### config.mk
export PLATFORM = asap7
export DESIGN_NAME = exu_gpr_wb_sched_flat
export DESIGN_NICKNAME = d
export VERILOG_FILES = /design/src/rtl/exu_gpr_wb_sched_pkg.sv /design/src/rtl/exu_gpr_wb_sched_if.sv /design/src/rtl/exu_gpr_wb_sched_rr_arb.sv /design/src/rtl/exu_gpr_wb_sched.sv /design/src/flat_wrapper.sv
export SDC_FILE = /design/constraint.sdc
export NUM_CORES = 1
export LEC_CHECK = 0
export BUFFER_PORTS_ARGS = -buffer_cell BUFx2_ASAP7_75t_R
export CAP_MARGIN = 15
export CORE_UTILIZATION = 47
export CORNER = WC
export DETAILED_ROUTE_END_ITERATION = 8
export HOLD_SLACK_MARGIN = 15.0
export MAX_ROUTING_LAYER = M5
export PLACE_DENSITY_LB_ADDON = 0.1
export SYNTH_ARGS = -nofsm -noshare
export SYNTH_HDL_FRONTEND = slang
export SYNTH_SLANG_ARGS = --single-unit
### constraint.sdc
# times in ps, capacitances in fF
create_clock -name clk -period 510 [get_ports clk]
set_clock_uncertainty 20 [all_clocks]
set_input_delay 0 -clock clk [delete_from_list [all_inputs] [get_ports clk]]
set_output_delay 0 -clock clk [all_outputs]
set_load 3 [all_outputs]
### src/rtl/exu_gpr_wb_sched_pkg.sv
// Shared types and constants for the EXU GPR writeback scheduler slice.
// Holds writeback source ids, the request record and the round-robin wrap helper.
package exu_pkg;

    localparam int NUM_WB_SRC = 3;
    localparam int XLEN_DEF   = 32;
    localparam int GPR_AW_DEF = 5;

    typedef enum logic [1:0] {
        WB_SRC_ALU = 2'd0,
        WB_SRC_LSU = 2'd1,
        WB_SRC_MDU = 2'd2
    } wb_src_e;

    typedef struct packed {
        logic [GPR_AW_DEF-1:0] addr;
        logic [XLEN_DEF-1:0]   data;
    } wb_req_t;

    // Modulo-n wrap for an index known to be below 2*n.
    function automatic int rr_wrap(input int idx, input int n);
        return (idx >= n) ? idx - n : idx;
    endfunction

endpackage

### src/rtl/exu_gpr_wb_sched_if.sv
// GPR write port bundle: the scheduler drives it (mst), the register file consumes it (slv).
interface exu_gpr_w_if_t
    import exu_pkg::*;
#(
    parameter int AW   = GPR_AW_DEF,
    parameter int XLEN = XLEN_DEF
);

    logic            wen;
    logic [AW-1:0]   addr;
    logic [XLEN-1:0] data;

    modport mst (output wen, output addr, output data);
    modport slv (input  wen, input  addr, input  data);

endinterface

### src/rtl/exu_gpr_wb_sched_rr_arb.sv
// Round-robin arbiter: search starts at the pointer, pointer moves past the winner.
// Grant is combinational; the pointer only advances when a grant is taken.
module exu_rr_arb
    import exu_pkg::*;
#(
    parameter int N = NUM_WB_SRC
) (
    input  logic         clk,
    input  logic         rst_n,
    input  logic [N-1:0] req,
    input  logic         advance,
    output logic [N-1:0] grant
);

    localparam int PW = (N > 1) ? $clog2(N) : 1;

    logic [PW-1:0] ptr_q;
    logic [PW-1:0] ptr_d;
    logic          found;
    int            idx;

    always_comb begin
        // NOTE: every variable gets a default before the loop so no path leaves one unassigned (no latch).
        grant = '0;
        ptr_d = ptr_q;
        found = 1'b0;
        idx   = 0;
        for (int k = 0; k < N; k++) begin
            idx = rr_wrap(int'(ptr_q) + k, N);
            if (req[idx] && !found) begin
                found      = 1'b1;
                grant[idx] = 1'b1;
                ptr_d      = PW'(rr_wrap(idx + 1, N));
            end
        end
    end

    always_ff @(posedge clk or negedge rst_n) begin
        // NOTE: state is updated with non-blocking assignments so all flops sample the same pre-edge values.
        if (!rst_n) begin
            ptr_q <= '0;
        end else if (advance) begin
            ptr_q <= ptr_d;
        end
    end

endmodule

### src/rtl/exu_gpr_wb_sched.sv
// GPR writeback scheduler: arbitrates writeback sources onto the single write port
// and keeps a per-register pending-write scoreboard that stalls issue on RAW/WAW.
module exu_gpr_wb_sched
    import exu_pkg::*;
#(
    parameter int NUM_SRC = NUM_WB_SRC,
    parameter int XLEN    = XLEN_DEF,
    parameter int AW      = GPR_AW_DEF
) (
    input  logic                    clk,
    input  logic                    rst_n,
    input  logic                    iss_vld,
    input  logic                    iss_rs1_vld,
    input  logic [AW-1:0]           iss_rs1,
    input  logic                    iss_rs2_vld,
    input  logic [AW-1:0]           iss_rs2,
    input  logic                    iss_rd_vld,
    input  logic [AW-1:0]           iss_rd,
    output logic                    iss_stall,
    input  logic [NUM_SRC-1:0]      wb_vld,
    input  logic [NUM_SRC*AW-1:0]   wb_addr,
    input  logic [NUM_SRC*XLEN-1:0] wb_data,
    output logic [NUM_SRC-1:0]      wb_rdy,
    exu_gpr_w_if_t.mst              gpr_w_mst,
    output logic                    idle,
    output logic                    wb_err
);

    localparam int NREG = 1 << AW;

    logic [NREG-1:0] busy_q, busy_d;
    logic            wen_q, wen_d;
    logic [AW-1:0]   addr_q, addr_d;
    logic [XLEN-1:0] data_q, data_d;
    logic            err_q, err_d;

    logic [NUM_SRC-1:0] grant;
    logic               any_req;
    logic [AW-1:0]      sel_addr;
    logic [XLEN-1:0]    sel_data;
    logic               iss_set;
    logic               tgt_busy;

    assign any_req = |wb_vld;

    exu_rr_arb #(.N(NUM_SRC)) u_arb (
        .clk     (clk),
        .rst_n   (rst_n),
        .req     (wb_vld),
        .advance (any_req),
        .grant   (grant)
    );

    assign wb_rdy = grant;

    always_comb begin
        sel_addr = '0;
        sel_data = '0;
        for (int i = 0; i < NUM_SRC; i++) begin
            if (grant[i]) begin
                sel_addr = wb_addr[i*AW +: AW];
                sel_data = wb_data[i*XLEN +: XLEN];
            end
        end
    end

    // Hazards see registered busy only; a write landing this cycle still stalls.
    assign iss_stall = iss_vld & ((iss_rs1_vld & busy_q[iss_rs1]) |
                                  (iss_rs2_vld & busy_q[iss_rs2]) |
                                  (iss_rd_vld  & busy_q[iss_rd]));

    assign iss_set = iss_vld & ~iss_stall & iss_rd_vld & (iss_rd != '0);

    // A write already in the stage retires its register at this edge, so it no longer counts as pending.
    assign tgt_busy = busy_q[sel_addr] & ~(wen_q & (addr_q == sel_addr));

    always_comb begin
        busy_d = busy_q;
        if (wen_q) begin
            busy_d[addr_q] = 1'b0;
        end
        if (iss_set) begin
            busy_d[iss_rd] = 1'b1;
        end
        busy_d[0] = 1'b0;

        wen_d  = any_req & (sel_addr != '0);
        addr_d = any_req ? sel_addr : addr_q;
        data_d = any_req ? sel_data : data_q;
        err_d  = err_q | (any_req & (sel_addr != '0) & ~tgt_busy);
    end

    always_ff @(posedge clk or negedge rst_n) begin
        if (!rst_n) begin
            // NOTE: busy is a flop vector, not a RAM, so clearing it on reset is cheap and required.
            busy_q <= '0;
            wen_q  <= 1'b0;
            addr_q <= '0;
            data_q <= '0;
            err_q  <= 1'b0;
        end else begin
            busy_q <= busy_d;
            wen_q  <= wen_d;
            addr_q <= addr_d;
            data_q <= data_d;
            err_q  <= err_d;
        end
    end

    assign gpr_w_mst.wen  = wen_q;
    assign gpr_w_mst.addr = addr_q;
    assign gpr_w_mst.data = data_q;

    assign idle   = ~|busy_q & ~wen_q;
    assign wb_err = err_q;

endmodule

### src/flat_wrapper.sv
// flat-port wrapper written by rule: the top's interface ports become plain ports
module exu_gpr_wb_sched_flat import exu_pkg::*;
#(
    parameter int NUM_SRC = NUM_WB_SRC,
    parameter int XLEN    = XLEN_DEF,
    parameter int AW      = GPR_AW_DEF
)
  (clk, rst_n, iss_vld, iss_rs1_vld, iss_rs1, iss_rs2_vld, iss_rs2, iss_rd_vld, iss_rd, iss_stall, wb_vld, wb_addr, wb_data, wb_rdy, idle, wb_err, gpr_w_mst_wen, gpr_w_mst_addr, gpr_w_mst_data);
  exu_gpr_w_if_t #(.AW(AW), .XLEN(XLEN)) gpr_w_mst_i ();
  input  logic clk;
  input  logic rst_n;
  input  logic iss_vld;
  input  logic iss_rs1_vld;
  input  logic [AW-1:0] iss_rs1;
  input  logic iss_rs2_vld;
  input  logic [AW-1:0] iss_rs2;
  input  logic iss_rd_vld;
  input  logic [AW-1:0] iss_rd;
  output logic iss_stall;
  input  logic [NUM_SRC-1:0] wb_vld;
  input  logic [NUM_SRC*AW-1:0] wb_addr;
  input  logic [NUM_SRC*XLEN-1:0] wb_data;
  output logic [NUM_SRC-1:0] wb_rdy;
  output logic idle;
  output logic wb_err;
  output wire logic [$bits(gpr_w_mst_i.wen)-1:0] gpr_w_mst_wen;
  output wire logic [$bits(gpr_w_mst_i.addr)-1:0] gpr_w_mst_addr;
  output wire logic [$bits(gpr_w_mst_i.data)-1:0] gpr_w_mst_data;
  assign gpr_w_mst_wen = gpr_w_mst_i.wen;
  assign gpr_w_mst_addr = gpr_w_mst_i.addr;
  assign gpr_w_mst_data = gpr_w_mst_i.data;
  exu_gpr_wb_sched #(.NUM_SRC(NUM_SRC), .XLEN(XLEN), .AW(AW)) u_core (.clk(clk), .rst_n(rst_n), .iss_vld(iss_vld), .iss_rs1_vld(iss_rs1_vld), .iss_rs1(iss_rs1), .iss_rs2_vld(iss_rs2_vld), .iss_rs2(iss_rs2), .iss_rd_vld(iss_rd_vld), .iss_rd(iss_rd), .iss_stall(iss_stall), .wb_vld(wb_vld), .wb_addr(wb_addr), .wb_data(wb_data), .wb_rdy(wb_rdy), .gpr_w_mst(gpr_w_mst_i), .idle(idle), .wb_err(wb_err));
endmodule
==> qor.yml, run 1 <==
status: "complete, but fails checks"
violations: "negative setup slack"
period_share_pct: 119.2
viasPerCell: 7.225
die_area_um2: 226.3
gp_congestion: 0.7325
rr_endpoint: "u_core.wb_err$_DFF_PN0_"
dpl_worst_slack_ps: -83.71
wl_m4_um: 383
syn_area_per_cell_um2: 0.1277
hold_class: "input pin to flip-flop"
crit_path_max_fanout: 5
ctsLongestPathBuffers: 2
power.density_nw_per_um2: 4610
fin_nets: 1327
hold_viol: 0
max_cap_viol_count: 0
hold_ws_ps: 20.78
core_area_um2: 168.7
wl_per_cell_um: 2.377
synth_compound_area_share_pct: 33.77
cts_tree: "built"
reg2reg_setup_slack_ps: -98
slew_viol_final: 0
ant_nets: 0
htree_num_levels: 3
portBuffers: 178
synthFlopType: "DFFASRHQNx1"
synth_comb_area_leader: "compound AO/OA/AOI/OAI gates"
worstSetupEndpointType: "flip-flop"
rr_startpoint: "u_core.u_arb.ptr_q[0]$_DFFE_PN0P_"
relSlewSlack_pct: 45.70
m3_wirelength_um: 1637
tightestPinTransition_ps: 173.8
cts_sinks: 72
grt_max_degree: 41
ys_seq_elements: 72
min_path_cells: 5
async_flop_share_pct: 100.0
insertion_delay_ps: 96
grt_pass1_wl_um: 4137
p_total_mw: 0.5747
synth_fa_ha_area_share_pct: 0.1641
grtUsageTotal_pct: 18.62
fmax_ghz: 1.644
yosysMostFrequentCell: "NAND2x1"
dr.pass1.iters: 4
drt-total-wl_um: 3073
reg2reg_depth: 10
clock-root-buffer: "BUFx4"
wl_m2_um: 893
netlist_instances: 626
synth_area_leader_cell: "DFFASRHQNx1"
fin_tns_setup_ps: -1420
synth_common_cells: "NAND2x1, INVx1, DFFASRHQNx1"
p_leak_nw: 1337
num-fill-cells: 727
synthXorXnorAreaFrac_pct: 0.8023
arrival_ps: 679
grt_pass1_vias: 8299
synthSimpleGateAreaFrac_pct: 21.75
ir_drop_mv: 1.699
hold_end: "u_core.busy_q[17]$_DFF_PN0_"
dr.max_layer_used: "M5"
diodes: 0
synth_top_cells_by_area: "DFFASRHQNx1, NAND2x1, AO222x2, OA211x2, OA21x2"
criticalPathCategory: "flip-flop to flip-flop"
dieHeight_um: 15.04
die_x_um: 15.04
hpwl_um: 1832
drive_gt1_share_pct: 61.49
fin_crit_ps: 608.1
critPathLaunchType: "flip-flop"
synth_warnings: 1
rsz0062_at_grt: "true"
ys_types: 36
grt.overflow.total: 0
drt-initial-drc-count: 281
setup_ws_ps: -98.11
ys_seq_area_share_pct: 34.14
syn_to_final_growth_pct: 55.91
finalSetupViolCount: 56
synth_top_area_share_pct: 34.14
cts_buffers: 9
min_from: "iss_rd[4]"
num_vias: 9342
start_util_pct: 47.41
syn_area_um2: 79.96
crit_required_ps: 581
rows: 48
cts.reportedPaths.clkPinSlew_ps: 40
io_pins: 179
drc: 0
==> worst max path at each step <==
stage               slack [ps]                               from                 endpoint  cells past startpoint
floorplan                  -76  u_core.u_arb.ptr_q[0]$_DFFE_PN0P_  u_core.wb_err$_DFF_PN0_                     10
global placement           -74  u_core.u_arb.ptr_q[1]$_DFFE_PN0P_  u_core.wb_err$_DFF_PN0_                     10
detailed placement         -84  u_core.u_arb.ptr_q[1]$_DFFE_PN0P_  u_core.wb_err$_DFF_PN0_                     10
CTS                        -76  u_core.u_arb.ptr_q[0]$_DFFE_PN0P_  u_core.wb_err$_DFF_PN0_                     10
global route              -103  u_core.u_arb.ptr_q[0]$_DFFE_PN0P_  u_core.wb_err$_DFF_PN0_                     10
finish                     -98  u_core.u_arb.ptr_q[0]$_DFFE_PN0P_  u_core.wb_err$_DFF_PN0_                     10
==> logic make-up after synthesis <==
| family | count (synthesis) |
|---|---|
| compound gates | 224 |
| simple gates | 194 |
| buf+inv | 130 |
| flops | 72 |
| xor+xnor | 4 |
| fa+ha+maj | 1 |
| other cells | 1 |
==> per-layer routing <==
layer | vias up | track usage (%)
M6 | 0 | -
M1 | 3322 | -
M2 | 4868 | 28.81
M5 | 0 | 4.529
M3 | 971 | 31.77
M4 | 181 | 4.072
M7 | - | -
==> worst max-delay path: stages, from the launching register on <==
cell	delay [ps]
DFFASRHQNx1	123
NAND2x1	35
OA211x2	74
AND2x4	37
BUFx6f	24
AOI221x1	47
XNOR2x2	67
AND4x1	23
OA211x2	53
OR5x1	61
AO21x2	39
==> power by group <==
part	internal, mW	switching (mW)
combinational	0.172	0.149
clock	0.0312	0.0541
sequential	0.139	0.0276
total	0.342	0.231
==> timing repair <==
action / CTS / global route
setup endpoints to repair: 34 / 57
cloned: 0 / 0
setup buffers: 11 / 1
pin swaps: 21 / 9
hold endpoints to repair: 141 / 30
hold buffers: 208 / 61
resized for setup: 7 / 7
==> metrics by stage <==
step | instances | utilization (%) | instance area [um2]
after floorplan | 697 | - | 83.72
after global placement | 998 | 60.51 | 102.1
after detailed placement | 998 | 60.51 | 102.1
after CTS | 1233 | 71.16 | 120.0
after global routing | 1293 | 73.91 | 124.7
final | 1293 | 73.91 | 124.7
==> state kept, by name, summed over array words and instances, names as in the netlist <==
register               cells
u_core.u_arb.ptr_q         2
u_core.gpr_w_mst.addr      5
u_core.gpr_w_mst.data     32
u_core.gpr_w_mst.wen       1
u_core.wb_err              1
u_core.busy_q             31
==> layout make-up <==
type	instances	area (um2)	share of cell area (%)
repair buffers	537	40.43	32.43
clock buffers	9	0.9185	0.7368
well taps	96	2.799	2.246
inverters	77	3.383	2.713
multi-input cells	423	45.81	36.75
tie cells	72	3.149	2.526
flip-flops and latches	72	27.29	21.89
clock inverters	7	0.8748	0.7018
==> cell usage in the layout (no fill, tap or decap), drive strengths merged <==
cell type | synthesis | layout
CKINVDC | 0 | 1
NAND2 | 85 | 85
AO221 | 2 | 2
OR3 | 22 | 22
AND2 | 27 | 27
TIEHI | 1 | 72
AND3 | 37 | 37
AO32 | 2 | 2
AO21 | 38 | 38
AND5 | 4 | 4
OA22 | 1 | 1
AOI211 | 1 | 1
OA33 | 5 | 5
OR4 | 3 | 3
OA31 | 1 | 1
AOI221 | 2 | 2
OA21 | 49 | 49
NOR2 | 3 | 3
DFFASRHQN | 72 | 72
OAI21 | 3 | 3
MAJ | 1 | 1
XNOR2 | 4 | 4
AO22 | 1 | 1
AO222 | 34 | 34
OA211 | 50 | 50
OR2 | 1 | 1
BUF | 53 | 546
AOI21 | 34 | 34
OR5 | 2 | 2
INV | 77 | 83
AND4 | 10 | 10
AO31 | 1 | 1
No activity file was read; power rests on OpenSTA's default activity.
==> inputs of run 2 (changes only) <==
--- a/config.mk
+++ b/config.mk
@@ -13,6 +13,7 @@
 export HOLD_SLACK_MARGIN = 15.0
 export MAX_ROUTING_LAYER = M5
 export PLACE_DENSITY_LB_ADDON = 0.1
+export RECOVER_POWER = 100
 export SYNTH_ARGS = -nofsm -noshare
 export SYNTH_HDL_FRONTEND = slang
 export SYNTH_SLANG_ARGS = --single-unit
==> run 2 against run 1 <==
Compared with the run above:
- the flow still finishes with violations (negative setup slack)
- sequential cell count unchanged
- combinational power about the same
- power about the same
- worst setup slack improved by 0.31 ps
- count of clock-buffer cells in the layout stayed put
- maximum frequency about the same
- via count decreased by 0.72%
- sequential share of layout area is essentially flat
==> qor.yml, run 2 (synthesis gave the netlist of run 1 again) <==
status: "complete, but fails checks"
violations: "negative setup slack"
critPathLaunchType: "flip-flop"
htree_num_levels: 3
viasPerCell: 7.173
crit_path_max_fanout: 5
fmax_ghz: 1.645
die_x_um: 15.04
ctsLongestPathBuffers: 2
fin_crit_ps: 607.8
critPathBufInv: 1
gr-usage-m4_pct: 4.072
fin_nets: 1327
grt_pass1_vias: 8299
gp_congestion: 0.7325
drive_gt1_share_pct: 61.49
cts.reportedPaths.clkPinSlew_ps: 41
diodes: 0
io_pins: 179
ir_drop_mv: 1.701
start_util_pct: 47.41
p_sw_share_pct: 40.18
critPathSlowestCell: "DFFASRHQNx1"
startpoint: "u_core.u_arb.ptr_q[0]$_DFFE_PN0P_"
final_core_util_pct: 73.88
tightestPinTransition_ps: 271.3
hold_ws_ps: 21.20
portBuffers: 178
critical-path-top-delay-family: "compound AO/OA/AOI/OAI gates"
num-fill-cells: 728
layout_common_cells: "BUFx2, NAND2x1, INVx1"
rsz0062_at_grt: "true"
wl_per_cell_um: 2.370
power.density_nw_per_um2: 4610
core_area_um2: 168.7
crit_top_cell: "OA211x2"
grtUsageTotal_pct: 18.62
dpl_worst_slack_ps: -83.71
busiest_layer: "M3"
cts_tree: "built"
p_leak_nw: 1335
path_cells: "NAND2x1, OA211x2, AND2x4, BUFx6f, AOI221x1, XNOR2x2, AND4x1, OA211x2, OR5x1, AO21x2"
switchingPower_mw: 0.2308
cts_sinks: 72
dieHeight_um: 15.04
min_from: "iss_rd[4]"
largest_reg_flops: 32
p_int_mw: 0.3423
ant_nets: 0
finalSetupViolCount: 56
criticalPathCategory: "flip-flop to flip-flop"
worstSetupEndpointType: "flip-flop"
period_share_pct: 119.2
grt_pass1_wl_um: 4137
hpwl_um: 1832
num_vias: 9275
grt_max_degree: 41
clkPwrFrac_pct: 14.8
drt-total-wl_um: 3064
critPathMaxStageDelay_ps: 123
setup_ws_ps: -97.80
p_total_mw: 0.5744
seqPwrFrac_pct: 29.1
hold_class: "input pin to flip-flop"
drt-initial-drc-count: 301
slew_viol_final: 0
max_cap_viol_count: 0
crit_required_ps: 581
rows: 48
grt_use_m2_pct: 28.81
dr.pass1.iters: 6
cts_buffers: 9
insertion_delay_ps: 95
arrival_ps: 678
clock-root-buffer: "BUFx4"
relSlewSlack_pct: 15.22
p_comb_share_pct: 56.0
grt.overflow.total: 0
grtUsagem3_pct: 31.77
drc: 0
syn_to_final_growth_pct: 55.84
rr_startpoint: "u_core.u_arb.ptr_q[0]$_DFFE_PN0P_"
hold_viol: 0
final_common_cell: "BUFx2"
fin_tns_setup_ps: -1413
die_area_um2: 226.3
-- run 2: final timing paths --
check,endpoint,slack [ps],depth (start not counted)
worst max-delay path,u_core.wb_err$_DFF_PN0_,-98,10
max in group asynchronous,u_core.gpr_w_mst.data[25]$_DFFE_PN0P_,298,8
worst min register to register,u_core.gpr_w_mst.data[31]$_DFFE_PN0P_,85,2
worst max register to register,u_core.wb_err$_DFF_PN0_,-98,10
min in group asynchronous,u_core.gpr_w_mst.data[28]$_DFFE_PN0P_,40,7
worst min-delay path,u_core.busy_q[17]$_DFF_PN0_,21,5
-- run 2: cell type report --
cell class	instances	area (um2)	area share [%]
multi-input cells	423	45.81	36.77
well taps	96	2.799	2.247
tie cells	72	3.149	2.527
clock inverters	7	0.8748	0.7021
clock buffers	9	0.9185	0.7372
repair buffers	537	40.37	32.40
flip-flops and latches	72	27.29	21.90
inverters	77	3.383	2.715
-- run 2: timing repair --
item,4_1_cts,5_1_grt
resized for setup,7,7
pin swaps,21,9
setup endpoints to repair,34,57
setup buffers,11,1
hold buffers,208,61
hold endpoints to repair,141,30
-- run 2: tightest hold or removal path: cells and delay by family --
family	cells	cell delay (ps)
buf+inv	3	85
simple gates	1	39
compound gates	1	37
-- run 2: power groups by stage --
stage                     logic [mW]  registers, mW  clock network [mW]
final                          0.322          0.167              0.0852
after global routing           0.331          0.169              0.0893
after CTS                      0.303          0.165              0.0842
after detailed placement       0.263          0.169                   0
after global placement         0.260          0.169                   0
after floorplan                0.199          0.161                   0
-- run 2: metrics by stage --
| step | area [um2] | instances |
|---|---|---|
| 4_1_cts | 120.0 | 1233 |
| 3_3_place_gp | 102.1 | 998 |
| 6_report | 124.6 | 1293 |
| 2_1_floorplan | 83.72 | 697 |
| 5_1_grt | 124.6 | 1293 |
| 3_5_place_dp | 102.1 | 998 |
-- run 2: routing by layer --
metal	share of wire, %	wire (um)	vias to the layer above
M1	-	-	3322
M3	53	1632	1014
M5	5.1	156	0
M7	0	0	-
M2	29	884	4776
M4	13	390	163
M6	0	0	0
==> inputs of run 3 (changes only) <==
--- a/config.mk
+++ b/config.mk
@@ -7,7 +7,9 @@
 export LEC_CHECK = 0
 export BUFFER_PORTS_ARGS = -buffer_cell BUFx2_ASAP7_75t_R
 export CAP_MARGIN = 15
-export CORE_UTILIZATION = 47
+export CELL_PAD_IN_SITES_DETAIL_PLACEMENT = 2
+export CELL_PAD_IN_SITES_GLOBAL_PLACEMENT = 2
+export CORE_UTILIZATION = 30
 export CORNER = WC
 export DETAILED_ROUTE_END_ITERATION = 8
 export HOLD_SLACK_MARGIN = 15.0
==> run 3 against run 2 <==
Compared with the run above:
- the flow finishes with violations (max-slew violations, negative setup slack)
- maximum frequency is 4.9% lower
- power up 2.2%
- critical endpoint unchanged
- highest routed layer unchanged
- sequential cell count did not move
- die area up 48%
- non-clock buffer count grew 41
- utilization shrank 25 points
==> qor.yml, run 3 (synthesis gave the netlist of run 1 again) <==
core_area_um2: 263.3
layout_common_cells: "BUFx2, NAND2x1, INVx1"
ant_nets: 0
clkPwrFrac_pct: 15.4
p_comb_share_pct: 55.8
grtUsageTotal_pct: 14.68
reg2reg_setup_slack_ps: -129
min_from: "iss_rd[3]"
hold_class: "input pin to flip-flop"
htree_num_levels: 3
grt_pass1_wl_um: 4818
ctsLongestPathBuffers: 2
diodes: 0
fin_crit_ps: 639.0
min_path_cells: 5
drc: 0
final_common_cell: "BUFx2"
setup_ws_ps: -129.0
switchingPower_mw: 0.2448
crit_path_max_fanout: 5
cts_tree: "built"
ir_drop_mv: 1.481
fmax_ghz: 1.565
crit_required_ps: 560
tightestPinTransition_ps: 325.0
critPathLaunchType: "flip-flop"
hold_end: "u_core.busy_q[29]$_DFF_PN0_"
hold_viol: 0
rr_endpoint: "u_core.wb_err$_DFF_PN0_"
p_int_mw: 0.3405
gp_congestion: 0.6318
insertion_delay_ps: 100
p_total_mw: 0.5868
reg2reg_depth: 10
viasPerCell: 6.940
arrival_ps: 689
criticalPathCategory: "flip-flop to flip-flop"
rows: 60
grt.overflow.total: 0
slew_viol_final: 46
seqPwrFrac_pct: 28.8
relSlewSlack_pct: -1.559
grt_max_degree: 46
hpwl_um: 2143
grt_pass1_vias: 8727
dieHeight_um: 18.33
die_area_um2: 335.8
wl_per_cell_um: 2.940
io_pins: 179
period_share_pct: 125.3
dp_cells: 1022
final_cells: 1358
fin_nets: 1368
die_x_um: 18.33
rsz0062_at_grt: "true"
cts_buffers: 9
drive_gt1_share_pct: 62.68
worstSetupEndpointType: "flip-flop"
largest_reg_flops: 32
num_vias: 9424
dr.pass1.iters: 4
hold_ws_ps: 17.96
finalSetupViolCount: 39
drt-total-wl_um: 3992
clock-root-buffer: "BUFx4"
rr_startpoint: "u_core.u_arb.ptr_q[0]$_DFFE_PN0P_"
p_leak_nw: 1378
start_util_pct: 30.37
violations: "max-slew violations, negative setup slack"
drt-initial-drc-count: 211
cts.reportedPaths.clkPinSlew_ps: 47
fin_tns_setup_ps: -1908
cts_sinks: 72
portBuffers: 178
status: "complete, but fails checks"
max_cap_viol_count: 0
syn_to_final_growth_pct: 60.87
power.density_nw_per_um2: 4562
p_sw_share_pct: 41.73
==> run 3: layout make-up <==
type                            instances  area [um2]
Fill cell                            2003       134.7
Multi-Input combinational cell        423       45.81
Timing Repair Buffer                  578       43.51
Sequential cell                        72       27.29
Tap cell                              120       3.499
Inverter                               77       3.383
Tie cell                               72       3.149
Clock inverter                          7       1.064
Clock buffer                            9      0.9185
==> run 3: worst max-delay path: stages, from the launching register on <==
cell and delay, ps:
DFFASRHQNx1 133, INVx2 33, OR3x1 36, AND3x2 56, BUFx6f 34, AOI221x1 54
NAND2x1 62, OA33x2 55, AND4x1 48, OR5x1 40, AO21x2 34
==> run 3: metrics by stage <==
step / setup slack (ps) / area [um2] / util [%]
floorplan: -75.53 / 83.72 / -
global placement: -71.14 / 102.8 / 39.04
detailed placement: -86.41 / 102.8 / 39.04
CTS: -83.38 / 120.6 / 45.81
global route: -129.3 / 128.6 / 48.85
finish: -129.0 / 128.6 / 48.85
==> run 3: metal layers <==
metal | GRT usage [%] | wire, um
M4 | 3.205 | 285
M7 | - | 0
M3 | 25.79 | 2261
M5 | 2.979 | 184
M6 | - | 0
M2 | 22.41 | 1260
==> run 3: worst max-delay path by stage <==
stage,start,end,slack (ps),cells past startpoint
detailed placement,u_core.u_arb.ptr_q[0]$_DFFE_PN0P_,u_core.wb_err$_DFF_PN0_,-86,10
CTS,u_core.u_arb.ptr_q[0]$_DFFE_PN0P_,u_core.wb_err$_DFF_PN0_,-83,10
global placement,u_core.u_arb.ptr_q[0]$_DFFE_PN0P_,u_core.wb_err$_DFF_PN0_,-71,10
global route,u_core.u_arb.ptr_q[0]$_DFFE_PN0P_,u_core.wb_err$_DFF_PN0_,-129,11
floorplan,u_core.u_arb.ptr_q[0]$_DFFE_PN0P_,u_core.wb_err$_DFF_PN0_,-76,10
finish,u_core.u_arb.ptr_q[0]$_DFFE_PN0P_,u_core.wb_err$_DFF_PN0_,-129,10
==> run 3: power groups by stage <==
stage | combinational (mW) | sequential, mW | clock, mW
finish | 0.328 | 0.169 | 0.0901
global route | 0.338 | 0.170 | 0.0930
CTS | 0.296 | 0.167 | 0.0868
detailed placement | 0.266 | 0.170 | 0
global placement | 0.263 | 0.169 | 0
floorplan | 0.199 | 0.161 | 0
==> run 3: timing repair <==
| item | CTS | global route |
|---|---|---|
| endpoints found under the setup margin | 34 | 63 |
| resized for setup | 9 | 16 |
| hold buffers | 209 | 101 |
| gates cloned | 0 | 0 |
| pin swaps | 20 | 23 |
| endpoints found under the hold margin | 141 | 29 |
| setup buffers | 5 | 8 |
